[src/rtl/xvga_pkg.sv]
// Shared timing presets for the xvga timing generator family.
// Each preset gives active/front-porch/sync/back-porch for both axes plus sync polarity.
package xvga_pkg;

  localparam int  XVGA_1024x768_H_ACTIVE  = 1024;
  localparam int  XVGA_1024x768_H_FP      = 24;
  localparam int  XVGA_1024x768_H_SYNC    = 136;
  localparam int  XVGA_1024x768_H_BP      = 160;
  localparam int  XVGA_1024x768_V_ACTIVE  = 768;
  localparam int  XVGA_1024x768_V_FP      = 3;
  localparam int  XVGA_1024x768_V_SYNC    = 6;
  localparam int  XVGA_1024x768_V_BP      = 29;
  localparam logic XVGA_1024x768_POL      = 1'b0;

  localparam int  XVGA_1280x1024_H_ACTIVE = 1280;
  localparam int  XVGA_1280x1024_H_FP     = 48;
  localparam int  XVGA_1280x1024_H_SYNC   = 112;
  localparam int  XVGA_1280x1024_H_BP     = 248;
  localparam int  XVGA_1280x1024_V_ACTIVE = 1024;
  localparam int  XVGA_1280x1024_V_FP     = 1;
  localparam int  XVGA_1280x1024_V_SYNC   = 3;
  localparam int  XVGA_1280x1024_V_BP     = 38;
  localparam logic XVGA_1280x1024_POL     = 1'b1;

  // Small mode for fast simulation: 16 pixels per line, 8 lines per frame.
  localparam int  SIM_TINY_H_ACTIVE       = 8;
  localparam int  SIM_TINY_H_FP           = 2;
  localparam int  SIM_TINY_H_SYNC         = 3;
  localparam int  SIM_TINY_H_BP           = 3;
  localparam int  SIM_TINY_V_ACTIVE       = 4;
  localparam int  SIM_TINY_V_FP           = 1;
  localparam int  SIM_TINY_V_SYNC         = 2;
  localparam int  SIM_TINY_V_BP           = 1;
  localparam logic SIM_TINY_POL           = 1'b0;

  function automatic int timing_total(int active, int fp, int sync, int bp);
    return active + fp + sync + bp;
  endfunction

endpackage

[src/rtl/xvga_timing_pipe.sv]
// N-stage register delay for the packed timing bundle; every stage clocks
// each vclock and loads RST_VAL on synchronous reset.
module xvga_timing_pipe #(
  parameter int            W       = 1,
  parameter int            N       = 0,
  parameter logic [W-1:0]  RST_VAL = '0
) (
  input  logic         clk,
  input  logic         rst_n,
  input  logic [W-1:0] d,
  output logic [W-1:0] q
);

  if (N == 0) begin : g_bypass
    logic unused_ctrl;
    assign unused_ctrl = &{1'b0, clk, rst_n};
    assign q = d;
  end else begin : g_stages
    logic [W-1:0] stg_q [N];

    always_ff @(posedge clk) begin
      if (!rst_n) begin
        for (int i = 0; i < N; i++) stg_q[i] <= RST_VAL;
      end else begin
        stg_q[0] <= d;
        for (int i = 1; i < N; i++) stg_q[i] <= stg_q[i-1];
      end
    end

    assign q = stg_q[N-1];
  end

endmodule

[src/rtl/xvga_timing_gen.sv]
// Parametrised video timing generator: pixel/line counters with enable,
// registered sync/blank/strobe outputs and an aligned PIPE_DELAY delay line.
module xvga_timing_gen
  import xvga_pkg::*;
#(
  parameter int   H_ACTIVE   = 1024,
  parameter int   H_FP       = 24,
  parameter int   H_SYNC     = 136,
  parameter int   H_BP       = 160,
  parameter int   V_ACTIVE   = 768,
  parameter int   V_FP       = 3,
  parameter int   V_SYNC     = 6,
  parameter int   V_BP       = 29,
  parameter logic H_POL      = 1'b0,
  parameter logic V_POL      = 1'b0,
  parameter int   X_W        = 12,
  parameter int   Y_W        = 12,
  parameter int   PIPE_DELAY = 0
) (
  input  logic           vclock,
  input  logic           rst_n,
  input  logic           en,
  output logic [X_W-1:0] displayX,
  output logic [Y_W-1:0] displayY,
  output logic           hsync,
  output logic           vsync,
  output logic           blank,
  output logic           line_start,
  output logic           frame_start
);

  localparam int H_TOTAL = timing_total(H_ACTIVE, H_FP, H_SYNC, H_BP);
  localparam int V_TOTAL = timing_total(V_ACTIVE, V_FP, V_SYNC, V_BP);
  localparam int BUS_W   = X_W + Y_W + 5;

  if (H_BP < 1 || V_BP < 1 || H_SYNC < 1 || V_SYNC < 1 ||
      longint'(H_TOTAL) > (longint'(1) << X_W) ||
      longint'(V_TOTAL) > (longint'(1) << Y_W) ||
      PIPE_DELAY < 0 || PIPE_DELAY > 16) begin : g_bad_cfg
    $fatal(1, "xvga_timing_gen: illegal timing parameters");
  end

  // Back porch >= 1 keeps every boundary below TOTAL, so all fit in the counter width.
  localparam logic [X_W-1:0] X_MAX    = X_W'(H_TOTAL - 1);
  localparam logic [Y_W-1:0] Y_MAX    = Y_W'(V_TOTAL - 1);
  localparam logic [X_W-1:0] X_VIS    = X_W'(H_ACTIVE);
  localparam logic [Y_W-1:0] Y_VIS    = Y_W'(V_ACTIVE);
  localparam logic [X_W-1:0] HS_BEG   = X_W'(H_ACTIVE + H_FP);
  localparam logic [X_W-1:0] HS_END   = X_W'(H_ACTIVE + H_FP + H_SYNC);
  localparam logic [Y_W-1:0] VS_BEG   = Y_W'(V_ACTIVE + V_FP);
  localparam logic [Y_W-1:0] VS_END   = Y_W'(V_ACTIVE + V_FP + V_SYNC);
  localparam logic [BUS_W-1:0] RST_BUS = {X_MAX, Y_MAX, ~H_POL, ~V_POL, 1'b1, 1'b0, 1'b0};

  logic [X_W-1:0] x_q, x_d;
  logic [Y_W-1:0] y_q, y_d;
  logic           hs_d, vs_d, bl_d, ls_d, fs_d;
  logic [X_W-1:0] s0_x_q;
  logic [Y_W-1:0] s0_y_q;
  logic           s0_hs_q, s0_vs_q, s0_bl_q, s0_ls_q, s0_fs_q;
  logic [BUS_W-1:0] pipe_out;

  always_comb begin
    x_d = x_q;
    y_d = y_q;
    if (en) begin
      if (x_q == X_MAX) begin
        x_d = '0;
        y_d = (y_q == Y_MAX) ? '0 : y_q + 1'b1;
      end else begin
        x_d = x_q + 1'b1;
      end
    end
    hs_d = ((x_d >= HS_BEG) && (x_d < HS_END)) ? H_POL : ~H_POL;
    vs_d = ((y_d >= VS_BEG) && (y_d < VS_END)) ? V_POL : ~V_POL;
    bl_d = (x_d >= X_VIS) || (y_d >= Y_VIS);
    ls_d = en && (x_d == '0);
    fs_d = ls_d && (y_d == '0);
  end

  // Stage 0 is derived from the next-counter values so all outputs describe one pixel.
  always_ff @(posedge vclock) begin
    if (!rst_n) begin
      x_q     <= X_MAX;
      y_q     <= Y_MAX;
      s0_x_q  <= X_MAX;
      s0_y_q  <= Y_MAX;
      s0_hs_q <= ~H_POL;
      s0_vs_q <= ~V_POL;
      s0_bl_q <= 1'b1;
      s0_ls_q <= 1'b0;
      s0_fs_q <= 1'b0;
    end else begin
      x_q     <= x_d;
      y_q     <= y_d;
      s0_x_q  <= x_d;
      s0_y_q  <= y_d;
      s0_hs_q <= hs_d;
      s0_vs_q <= vs_d;
      s0_bl_q <= bl_d;
      s0_ls_q <= ls_d;
      s0_fs_q <= fs_d;
    end
  end

  xvga_timing_pipe #(
    .W       (BUS_W),
    .N       (PIPE_DELAY),
    .RST_VAL (RST_BUS)
  ) u_pipe (
    .clk   (vclock),
    .rst_n (rst_n),
    .d     ({s0_x_q, s0_y_q, s0_hs_q, s0_vs_q, s0_bl_q, s0_ls_q, s0_fs_q}),
    .q     (pipe_out)
  );

  assign {displayX, displayY, hsync, vsync, blank, line_start, frame_start} = pipe_out;

endmodule

[config.mk]
export PLATFORM = ihp-sg13g2
export DESIGN_NAME = xvga_timing_gen
export DESIGN_NICKNAME = d
export VERILOG_FILES = /design/src/rtl/xvga_pkg.sv /design/src/rtl/xvga_timing_pipe.sv /design/src/rtl/xvga_timing_gen.sv
export SDC_FILE = /design/constraint.sdc
export NUM_CORES = 1
export LEC_CHECK = 0
export ABC_AREA = 1
export BUFFER_PORTS_ARGS = -buffer_cell sg13g2_buf_4
export CORE_MARGIN = 20
export CORE_UTILIZATION = 55
export CTS_CLUSTER_DIAMETER = 80
export DETAILED_ROUTE_END_ITERATION = 6
export GPL_TIMING_DRIVEN = 0
export PLACE_DENSITY = 0.8
export SLEW_MARGIN = 20
export SYNTH_ARGS = -nofsm -noshare
export SYNTH_HDL_FRONTEND = slang
export SYNTH_SLANG_ARGS = --single-unit
[constraint.sdc]
create_clock -name vclock -period 1.7 [get_ports vclock]
set_clock_uncertainty 0.15 [all_clocks]
set_input_delay 0.17 -clock vclock [delete_from_list [all_inputs] [get_ports vclock]]
set_output_delay 0.17 -clock vclock [all_outputs]
set_load 0.01 [all_outputs]
-- Yosys cells after proc, flatten, opt, wreduce, memory -nomap -nowiden
Index checks and enable logic that the tools add are counted.
- add/sub/neg operators: 2
- order comparisons: 6
- equal/unequal tests: 2
- muxes and demuxes: 7
- reductions and logical operators: 7
- operators with widths (kind ; number):
    $mux W12 ; 5
    $add A12 B1 Y12 const B ; 2
    $ge A12 B10 Y1 const B ; 2
    $ge A12 B11 Y1 const B ; 2
    $logic_not A12 Y1 ; 2
    $eq A12 B10 Y1 const B ; 1
    $eq A12 B11 Y1 const B ; 1
    $lt A12 B10 Y1 const B ; 1
    $lt A12 B11 Y1 const B ; 1
    $logic_and A1 B1 Y1 ; 4
    $mux W1 ; 2
    $logic_or A1 B1 Y1 ; 1
- bits in registers: 29
- input bits: 3

-- Longest topological paths before layout
Gate-level depths: netlist (run 1).
- depth after elaboration: 7
- mapped depth: 13
- gate-level depth less buffers: 13

-- Hierarchy
Synthesis (run 1) repeated with hierarchy kept, for this count alone.
- cell total of the unflattened synthesis: 242
- area total of the unflattened synthesis: 3162.5 µm²
- by module, submodules not included (module ; times used ; cells an instance ; area an instance (µm²) ; seq. area each (µm²)):
    xvga_timing_gen ; 1 ; 213 ; 2952.0 ; 1420.7
    xvga_timing_pipe ; 1 ; 29 ; 210.5 ; 0.0

-- Least setup slack after synthesis (run 1)
No wires, ideal clock.
- path kind: register to register
- start point: register s0_x_q[2] (netlist name)
- end point: register s0_vs_q
- arrival: 1.173 ns
- setup slack: 0.256 ns
- cell stages (with the launch flop): 12
- path buffers: 0
- period minus slack after synthesis: 1.444 ns
- cells stage by stage: dfrbpq_1 -> nand2_2 -> nor2_2 -> nand3_1 -> nor2_2 -> nand2_2 -> nand2b_2 -> nand3_1 -> nor3_2 -> nand2_1 -> nor2_1 -> nand2_1
- RTL lines (element ; RTL line ; RTL):
    end signal: assignment ; xvga_timing_gen.sv:88 ; s0_vs_q <= ~V_POL;
    end signal: assignment ; xvga_timing_gen.sv:98 ; s0_vs_q <= vs_d;
    end: declaration ; xvga_timing_gen.sv:59 ; logic s0_hs_q, s0_vs_q, s0_bl_q, s0_ls_q, s0_fs_q;

==> reports/qor.yml, run 1 <==
clocking:
  cts-root-buf: "buf_4"
  clock_sinks: 29
  cts_buffers: 9
  clockBufferDepth: 2
  cts_tree: "built"
  clk_latency_ns: 0.22
  htree_levels: 3
  clk_pin_slew_ns: 0.04
worst_setup_path:
  path_cells: "nand2_1 -> nor2_1 -> nand2b_1 -> nor2_1 -> nand2_2 -> nand2b_2 -> nand3_1 -> nor3_2 -> nand2_1 -> nor2_1 -> nand2_1"
  cp-end-kind: "register"
  slowest_stage: "dfrbpq_1"
  worstPathBufferInverterCount: 0
  slowest_delay_ns: 0.24
  worstPathRequired_ns: 1.64
  start_kind: "register"
  worstPathMaxFanout: 6
  path_delay_family: "simple AND/OR/NAND/NOR gates"
  crit_arrival_ns: 1.57
  path_class: "reg2reg"
synthesis:
  synth.top_cell.area_share: 0.484
  netlist-cell-type-count: 22
  yosysTopAreaCell: "dfrbpq_1"
  ys_seq_area_frac: 0.484
  synth_area_leaders: "dfrbpq_1 (48%), nand2_1 (13%), nor2_1 (7.4%)"
  netlist_area_mm2: 0.00294
  syn_avg_cell_area_um2: 13.8
  synth_most_common_cell: "nand2_1"
  syn_inst: 213
  ys_seq_elements: 29
  yosys_warnings: 1
  synth_flop_cell: "dfrbpq_1"
  yosys-top-cells-count: "nand2_1 (52), nor2_1 (30), dfrbpq_1 (29)"
cells_and_area:
  fin_nets: 305
  n_antenna_cell: 0
  area_delta_synth_final_pct: 32.5
  drive_above_1_share: 0.198
power_and_ir_drop:
  finalPower_uw: 1680
  peakVddDrop_uv: 3680
  power_leakage_uw: 0.0843
  p_per_area_mw_per_mm2: 430
global_route:
  overflow: 0
  grt_pass1_wl_um: 8810
  grt_usage: 0.0648
  grt_pass1_vias: 1509
  antenna_found_initial: 0
  grt_max_degree: 9
floorplan:
  fp.dieW_um: 113
  well_tap_count: 0
  rows: 18
  core_mm2: 0.00493
  die_y_um: 113
  pin_count: 32
  fp.dieArea_mm2: 0.0128
  start_util: 0.596
timing:
  timing.fmax_mhz: 616
  finalHoldViolations: 0
  drv_slew: 0
  timing.final.crit_share: 0.955
  drv_fanout: 0
  rsz0062_at_grt: "yes"
  relSlewSlack: 0.925
  setup-violations-final: 0
  period_minus_slack_ns: 1.62
  worst_slack_ns: 0.0769
  worst_pin_slew_ns: 0.187
place:
  gp_congestion: 0.494
  dp_hpwl_um: 4300
  pre_cts_slack_ns: -0.0255
  port_buffers: 30
routing:
  vias_per_cell: 5.10
  drt_iter0_drc: 61
  dr.pass1.iters: 4
  wl_metal3_um: 2400
  metal2_length_um: 2780
  wl_metal4_um: 330
  routedWlPerCell_um: 18.2
  vias: 1544
  drc: 0
  wirelength_um: 5510
  antenna_left: 0
status:
  outcome: "finished clean"
job:
  cap_viol_max_count: 0
min_path:
  hold_class: "in2reg"
==> flip-flops by register name, summed over array words and instances (netlist names) <==
register / flops
s0_vs_q: 1
s0_ls_q: 1
s0_bl_q: 1
s0_hs_q: 1
s0_y_q: 12
s0_fs_q: 1
s0_x_q: 12
==> power by group <==
group	internal [µW]	switching (µW)	total, µW
Clock	198	159	358
Combinational	149	184	334
Sequential	953	30.8	984
==> worst paths after layout <==
check | startpoint | end | slack (ns) | cells after the start
setup / recovery | s0_y_q[1]$_SDFF_PN0_ | s0_vs_q$_SDFF_PN1_ | 0.08 | 11
hold / removal | en | s0_x_q[0]$_SDFF_PN1_ | 0.04 | 3
setup reg to reg | s0_y_q[1]$_SDFF_PN0_ | s0_vs_q$_SDFF_PN1_ | 0.08 | 11
hold reg to reg | s0_y_q[10]$_SDFF_PN0_ | s0_y_q[10]$_SDFF_PN0_ | 0.18 | 2
==> what timing repair did <==
item,4_1_cts,5_1_grt
setup endpoints to repair,2,5
resized for setup,0,6
setup buffers,7,11
hold buffers,0,0
pin swaps,3,8
==> worst reg2reg max path, stage delays in order (launching register included) <==
cell	delay, ns
dfrbpq_1	0.24
nand2_1	0.08
nor2_1	0.11
nand2b_1	0.14
nor2_1	0.19
nand2_2	0.11
nand2b_2	0.04
nand3_1	0.14
nor3_2	0.10
nand2_1	0.06
nor2_1	0.09
nand2_1	0.06
==> per-stage QoR <==
step	hold WS (ns)	util	std cells	instance area (µm²)	setup TNS (ns)
CTS	0.0256	0.768	292	3790	0
floorplan	0.168	-	241	3140	0
finish	0.0387	0.789	303	3890	0
global route	0.0252	0.789	303	3890	-0.0365
detailed placement	0.180	0.728	273	3590	-0.0255
global placement	0.176	0.725	271	3580	0
==> routing by layer <==
layer	GRT usage	vias up	part of all wire
Metal5	0	-	0
Metal1	-	846	-
Metal2	0.175	653	0.50
Metal3	0.0947	45	0.44
Metal4	0	0	0.060
==> kinds of logic after synthesis <==
family	Yosys count	synth area share
and+or+nand+nor	136	0.389
DFF	29	0.484
buffers and inverters	27	0.0525
AOI/OAI and AO/OA	14	0.0432
xor gates and xnor gates	6	0.0296
other	1	0.00247
==> layout make-up <==
| class | count | area [µm²] |
|---|---|---|
| Timing Repair Buffer | 50 | 582 |
| Clock buffer | 9 | 131 |
| Fill cell | 238 | 1040 |
| Inverter | 24 | 132 |
| Tie cell | 29 | 210 |
| Sequential cell | 29 | 1430 |
| Clock inverter | 3 | 16.3 |
| Buffer | 3 | 21.8 |
| Multi-Input combinational cell | 156 | 1370 |
==> cells in the final DEF (no fill, tap or decap), drive strengths merged <==
master	count
xnor2	5
nor2b	5
tiehi	29
xor2	1
a21oi	6
o21ai	8
nand3b	2
nand3	16
nand4	6
dfrbpq	29
nor3	8
buf	62
and2	1
nand2	56
inv	27
nor2	36
nand2b	6
Power figures use the tool's default switching activity.
==> inputs of run 2 (changes only) <==
Settings changed: CTS_BUF_LIST from default to sg13g2_buf_8.
==> run 2 against run 1 <==
Effect of this change: routed wire length increased by 6.1%; maximum frequency increased by 0.88%; non-clock buffer count increased by 1; final cell count increased by 0.33%; sequential share of layout area decreased by 0.85 points; sequential power increased by 0.4%; flip-flop and latch count unchanged; worst hold slack improved by 0.049 ns; die area unchanged; global-route usage increased by 0.24 points; critical path type unchanged; largest power group unchanged; highest routed layer unchanged.
==> reports/qor.yml, run 2 (same netlist as run 1, synthesis figures left out) <==
status:
  outcome: "finished clean"  # unchanged
worst_setup_path:
  crit_end: "s0_fs_q$_SDFF_PN0_"  # was s0_vs_q$_SDFF_PN1_
  crit_arrival_ns: 1.51  # was 1.57 ns
  cp-end-kind: "register"  # unchanged
  slowest_stage: "dfrbpq_2"  # was dfrbpq_1
  start_kind: "register"  # unchanged
  path_cells: "nand2_2 -> nor2_2 -> nand4_1 -> buf_2 -> buf_1 -> buf_1 -> xnor2_1 -> inv_1 -> nand4_1 -> nor2_1 -> nand2_2 -> nor2_1"  # was nand2_1 -> nor2_1 -> nand2b_1 -> nor2_1 -> nand2_2 -> nand2b_2 -> nand3_1 -> nor3_2 -> nand2_1 -> nor2_1 -> nand2_1
  worstSetupPathDepth: 12  # was 11
  worstPathBufferInverterCount: 4  # was 0
  r2r_start: "s0_x_q[2]$_SDFF_PN1_"  # was s0_y_q[1]$_SDFF_PN0_
  slowest_delay_ns: 0.21  # was 0.24 ns
  worstPathRequired_ns: 1.60  # was 1.64 ns
  reg2reg_to: "s0_fs_q$_SDFF_PN0_"  # was s0_vs_q$_SDFF_PN1_
  worstPathMaxFanout: 4  # was 6
  path_class: "reg2reg"  # unchanged
  path_delay_family: "simple AND/OR/NAND/NOR gates"  # unchanged
  r2r_setup_slack_ns: 0.09  # was 0.08 ns
  reg2reg_depth: 12  # was 11
  crit_start: "s0_x_q[2]$_SDFF_PN1_"  # was s0_y_q[1]$_SDFF_PN0_
cells_and_area:
  area_delta_synth_final_pct: 35.8  # was 32.5%
  fillCellCount: 224  # was 238
  stdcell_count: 304  # was 303
  final_common_cell: "nand2_1"  # unchanged
  n_antenna_cell: 0  # unchanged
  drive_above_1_share: 0.207  # was 0.198
  layout_common_cells: "nand2_1 (52), buf_4 (31), nor2_1 (30), tiehi (29), inv_1 (26)"  # was nand2_1 (52), buf_4 (39), nor2_1 (29), tiehi (29)
  fin_nets: 306  # was 305
  top_regs: "s0_x_q (12), s0_y_q (12)"  # unchanged
  finish.instance_area_mm2: 0.00399  # was 0.00389 mm²
timing:
  timing.fmax_mhz: 621  # was 616 MHz
  period_minus_slack_ns: 1.61  # was 1.62 ns
  hold_ws_ns: 0.0873  # was 0.0387 ns
  finalHoldViolations: 0  # unchanged
  drv_fanout: 0  # unchanged
  worst_slack_ns: 0.0910  # was 0.0769 ns
  timing.final.crit_share: 0.946  # was 0.955
  setup-violations-final: 0  # unchanged
  worst_pin_slew_ns: 0.189  # was 0.187 ns
  relSlewSlack: 0.925  # about the same
  drv_slew: 0  # unchanged
routing:
  antenna_left: 0  # unchanged
  dr.pass1.iters: 4  # unchanged
  vias_per_cell: 5.20  # was 5.10
  routedWlPerCell_um: 19.2  # was 18.2 µm
  drc: 0  # unchanged
  wirelength_um: 5850  # was 5510 µm
  vias: 1582  # was 1544
  drt_iter0_drc: 69  # was 61
power_and_ir_drop:
  power_leakage_uw: 0.0833  # was 0.0843 µW
  p_per_area_mw_per_mm2: 482  # was 430 mW/mm²
  peakVddDrop_uv: 3750  # was 3680 µV
floorplan:
  start_util: 0.596  # unchanged
  well_tap_count: 0  # unchanged
  core_mm2: 0.00493  # unchanged
  rows: 18  # unchanged
  fp.dieW_um: 113  # unchanged
  die_y_um: 113  # unchanged
  fp.dieArea_mm2: 0.0128  # unchanged
  pin_count: 32  # unchanged
clocking:
  postCtsHoldBufs: 0  # unchanged
  cts_tree: "built"  # unchanged
  htree_levels: 3  # unchanged
  clk_pin_slew_ns: 0.02  # was 0.04 ns
  clockBufferDepth: 2  # unchanged
  cts_buffers: 9  # unchanged
  cts-root-buf: "buf_8"  # was buf_4
  clk_latency_ns: 0.17  # was 0.22 ns
  clock_sinks: 29  # unchanged
min_path:
  hold_class: "in2reg"  # unchanged
job:
  cap_viol_max_count: 0  # unchanged
place:
  dp_hpwl_um: 4300  # unchanged
  gp_congestion: 0.494  # unchanged
  placed_area_mm2: 0.00359  # unchanged
  port_buffers: 30  # unchanged
  dpl.cell_count: 273  # unchanged
  pre_cts_slack_ns: -0.0255  # unchanged
global_route:
  grt_max_degree: 9  # unchanged
  grt_pass1_vias: 1529  # was 1509
  overflow: 0  # unchanged
  grt_pass1_wl_um: 9080  # was 8810 µm
  grt_usage: 0.0672  # was 0.0648
  antenna_found_initial: 0  # unchanged
## run 2: cell count changes in the layout (fill, tap and decap cells not counted), sizes merged
cell	delta
buf	+1
## run 2: timing repair
| item | in CTS | in global routing |
|---|---|---|
| pin swaps | 2 | 7 |
| resized for setup | 0 | 6 |
| setup buffers | 5 | 14 |
| setup endpoints to repair | 2 | 5 |
## run 2: power breakdown
group	total (µW)	internal, µW	switching, µW
sequential	988	956	31.4
clock	597	392	205
combinational	336	150	186
## run 2: routing by layer
| metal | vias to the layer above | wire, µm | GRT usage |
|---|---|---|---|
| Metal2 | 674 | 3160 | 0.184 |
| Metal1 | 853 | - | - |
| Metal4 | 0 | 267 | 0.00115 |
| Metal5 | - | 0 | 0 |
| Metal3 | 55 | 2420 | 0.0956 |
## run 2: final cells by class
type,count,area (µm²),share of cell area
multi-input cells,156,1370,0.343
inverters,24,132,0.0332
clock buffers,9,212,0.0532
clock inverters,3,16.3,0.00409
flip-flops and latches,29,1430,0.358
repair buffers,51,601,0.151
plain buffers,3,21.8,0.00546
tie cells,29,210,0.0528
## run 2: tightest hold or removal path: stages
cell and delay, ns:
buf_4 0.07, nor2_1 0.07, o21ai_1 0.06
## run 2: worst min-delay path by stage
stage	cells after the start	slack (ns)	endpoint	start
5_1_grt	3	0.09	s0_x_q[0]$_SDFF_PN1_	en
2_1_floorplan	2	0.17	s0_x_q[0]$_SDFF_PN1_	en
3_3_place_gp	2	0.18	s0_y_q[10]$_SDFF_PN0_	s0_y_q[10]$_SDFF_PN0_
4_1_cts	3	0.08	s0_x_q[0]$_SDFF_PN1_	en
3_5_place_dp	2	0.18	s0_y_q[10]$_SDFF_PN0_	s0_y_q[10]$_SDFF_PN0_
6_report	3	0.09	s0_x_q[0]$_SDFF_PN1_	en
## run 2: stage by stage
step	TNS (ns)	power, µW	utilization
2_1_floorplan	0	1170	-
3_3_place_gp	0	1280	0.725
3_5_place_dp	-0.0255	1290	0.728
4_1_cts	0	1900	0.782
5_1_grt	-0.0207	2000	0.809
6_report	0	1920	0.809
==> inputs of run 3 (changes only) <==
--- a/config.mk
+++ b/config.mk
@@ -16,2 +16,3 @@
 export PLACE_DENSITY = 0.8
+export SETUP_SLACK_MARGIN = 0.3
 export SLEW_MARGIN = 20
--- a/constraint.sdc
+++ b/constraint.sdc
@@ -4,2 +4,2 @@
 set_output_delay 0.17 -clock vclock [all_outputs]
-set_load 0.01 [all_outputs]
+set_load 0.1 [all_outputs]
==> run 3 against run 2 <==
Effect of this change: first-iteration DRC count rose by 71%; sequential share of layout area decreased by 2.7 points; count of clock-buffer cells in the layout is the same; flip-flop and latch count stayed put; maximum frequency is 0.84% lower; sequential power grew 0.5%; critical path type unchanged.
==> reports/qor.yml, run 3 (same netlist as run 1, synthesis figures left out) <==
power_and_ir_drop:
  internal_power_uw: 1550  # was 1500 µW
  switching_power_uw: 638  # was 422 µW
  peakVddDrop_uv: 4340  # was 3750 µV
  power_leakage_uw: 0.0721  # was 0.0833 µW
  pwr-share-seq: 0.453  # was 0.514
  p_per_area_mw_per_mm2: 499  # was 482 mW/mm²
  combPwrFrac: 0.270  # was 0.175
  clock_power_share: 0.277  # was 0.311
  switching_share: 0.291  # was 0.220
timing:
  drv_slew: 0  # unchanged
  rsz0062_at_grt: "yes"
  worst_pin_slew_ns: 0.220  # was 0.189 ns
  worst_slack_ns: 0.0773  # was 0.0910 ns
  timing.final.crit_share: 0.955  # was 0.946
  relSlewSlack: 0.912  # was 0.925
  drv_fanout: 0  # unchanged
  period_minus_slack_ns: 1.62  # was 1.61 ns
  finalHoldViolations: 0  # unchanged
  setup-violations-final: 0  # unchanged
  timing.fmax_mhz: 616  # was 621 MHz
  tns_ns: 0  # unchanged
global_route:
  use_metal4: 0.00153  # was 0.00115
  busiest_layer: "Metal2"  # unchanged
  grtUsagemetal2: 0.203  # was 0.184
  grt_pass1_vias: 1682  # was 1529
  grt_max_degree: 9  # unchanged
  grtUsagemetal3: 0.104  # was 0.0956
  grt_pass1_wl_um: 10200  # was 9080 µm
  antenna_found_initial: 0  # unchanged
  grt_usage: 0.0739  # was 0.0672
  overflow: 0  # unchanged
routing:
  antenna_left: 0  # unchanged
  metal2_length_um: 4130  # was 3160 µm
  dr.pass1.iters: 4  # unchanged
  wl_metal3_um: 2760  # was 2420 µm
  drc: 0  # unchanged
  vias_per_cell: 5.37  # was 5.20
  wirelength_um: 7270  # was 5850 µm
  routedWlPerCell_um: 21.5  # was 19.2 µm
  wl_metal4_um: 379  # was 267 µm
  vias: 1815  # was 1582
  drt_iter0_drc: 118  # was 69
clocking:
  clockBufferDepth: 2  # unchanged
  postCtsHoldBufs: 0  # unchanged
  htree_levels: 3  # unchanged
  clock_sinks: 29  # unchanged
  cts_tree: "built"  # unchanged
  cts_buffers: 9  # unchanged
  cts-root-buf: "buf_8"  # unchanged
  clk_latency_ns: 0.17  # about the same
  clk_pin_slew_ns: 0.03  # was 0.02 ns
worst_setup_path:
  worstPathMaxFanout: 6  # was 4
  worstPathRequired_ns: 1.60  # about the same
  slowest_delay_ns: 0.21  # about the same
  path_class: "reg2reg"  # unchanged
  crit_arrival_ns: 1.52  # was 1.51 ns
  cp-end-kind: "register"  # unchanged
  slowest_stage: "dfrbpq_2"  # unchanged
  start_kind: "register"  # unchanged
  worst_path_most_repeated_cell: "nor2_2"
  r2r_setup_slack_ns: 0.08  # was 0.09 ns
  path_cells: "nand2_1 -> nor2_1 -> nand2b_1 -> nor2_2 -> buf_1 -> nand3_1 -> nand2_1 -> nand2_1 -> nor2_2 -> nand2_2 -> nor2_2 -> nand2_2 -> nor2_2"  # was nand2_2 -> nor2_2 -> nand4_1 -> buf_2 -> buf_1 -> buf_1 -> xnor2_1 -> inv_1 -> nand4_1 -> nor2_1 -> nand2_2 -> nor2_1
cells_and_area:
  layout_common_cells: "buf_1 (47), nand2_1 (35), buf_4 (33), tiehi (29), inv_1 (27)"  # was nand2_1 (52), buf_4 (31), nor2_1 (30), tiehi (29), inv_1 (26)
  fin_nets: 338  # was 306
  area_delta_synth_final_pct: 49.4  # was 35.8%
  final_common_cell: "buf_1"  # was nand2_1
  n_antenna_cell: 0  # unchanged
  fin_util: 0.890  # was 0.809
  drive_above_1_share: 0.331  # was 0.207
  stdcell_count: 338  # was 304
  top_regs: "s0_x_q (12), s0_y_q (12)"  # unchanged
  finish.instance_area_mm2: 0.00439  # was 0.00399 mm²
floorplan:
  die_y_um: 113  # unchanged
  fp.dieW_um: 113  # unchanged
  well_tap_count: 0  # unchanged
  fp.dieArea_mm2: 0.0128  # unchanged
  core_mm2: 0.00493  # unchanged
  start_util: 0.596  # unchanged
  rows: 18  # unchanged
  pin_count: 32  # unchanged
place:
  gp_congestion: 0.494  # about the same
  pre_cts_slack_ns: -0.0135  # was -0.0255 ns
  port_buffers: 30  # unchanged
  placed_area_mm2: 0.00363  # was 0.00359 mm²
  dp_hpwl_um: 4450  # was 4300 µm
  dpl.cell_count: 273  # unchanged
min_path:
  hold_class: "in2reg"  # unchanged
job:
  cap_viol_max_count: 0  # unchanged
status:
  outcome: "finished clean"  # unchanged
run 3: power by group through the flow:
| stage | clock (µW) | combinational (µW) | sequential [µW] |
|---|---|---|---|
| 5_1_grt | 648 | 631 | 997 |
| 4_1_cts | 609 | 543 | 991 |
| 3_5_place_dp | 0 | 474 | 1000 |
| 2_1_floorplan | 0 | 182 | 1170 |
| 6_report | 606 | 592 | 993 |
| 3_3_place_gp | 0 | 467 | 999 |
run 3: worst paths after layout:
path / cells after the start / from / end
hold / removal: 2 / rst_n / s0_y_q[2]$_SDFF_PN1_
setup reg to reg: 13 / s0_y_q[1]$_SDFF_PN0_ / s0_fs_q$_SDFF_PN0_
hold reg to reg: 2 / s0_y_q[10]$_SDFF_PN0_ / s0_y_q[10]$_SDFF_PN0_
setup / recovery: 13 / s0_y_q[1]$_SDFF_PN0_ / s0_fs_q$_SDFF_PN0_
run 3: per-stage QoR:
stage	hold slack, ns	total power, µW
5_1_grt	0.140	2280
4_1_cts	0.127	2140
3_5_place_dp	0.179	1480
2_1_floorplan	0.168	1350
6_report	0.143	2190
3_3_place_gp	0.179	1470
run 3: cell type report:
cell class / instances / area (µm²)
sequential: 29 / 1450
timing repair buffer: 83 / 853
tie: 29 / 210
multi-input combinational: 156 / 1470
inverter: 24 / 138
clock buffer: 9 / 212
buffer: 3 / 21.8
clock inverter: 5 / 27.2
fill: 164 / 543
run 3: critical path: cells and delay by family (launching register included):
| kind | cells | cell delay (ns) |
|---|---|---|
| buf+inv | 1 | 0.11 |
| simple gates | 12 | 1.03 |
| flops | 1 | 0.21 |
run 3: repair_timing:
item	4_1_cts	5_1_grt
resized for setup	15	21
setup endpoints to repair	13	17
pin swaps	26	24
setup buffers	35	16
run 3: per-layer routing:
layer / up-vias / part of all wire
Metal1: 916 / -
Metal2: 811 / 0.57
Metal3: 88 / 0.38
Metal4: 0 / 0.052
Metal5: - / 0
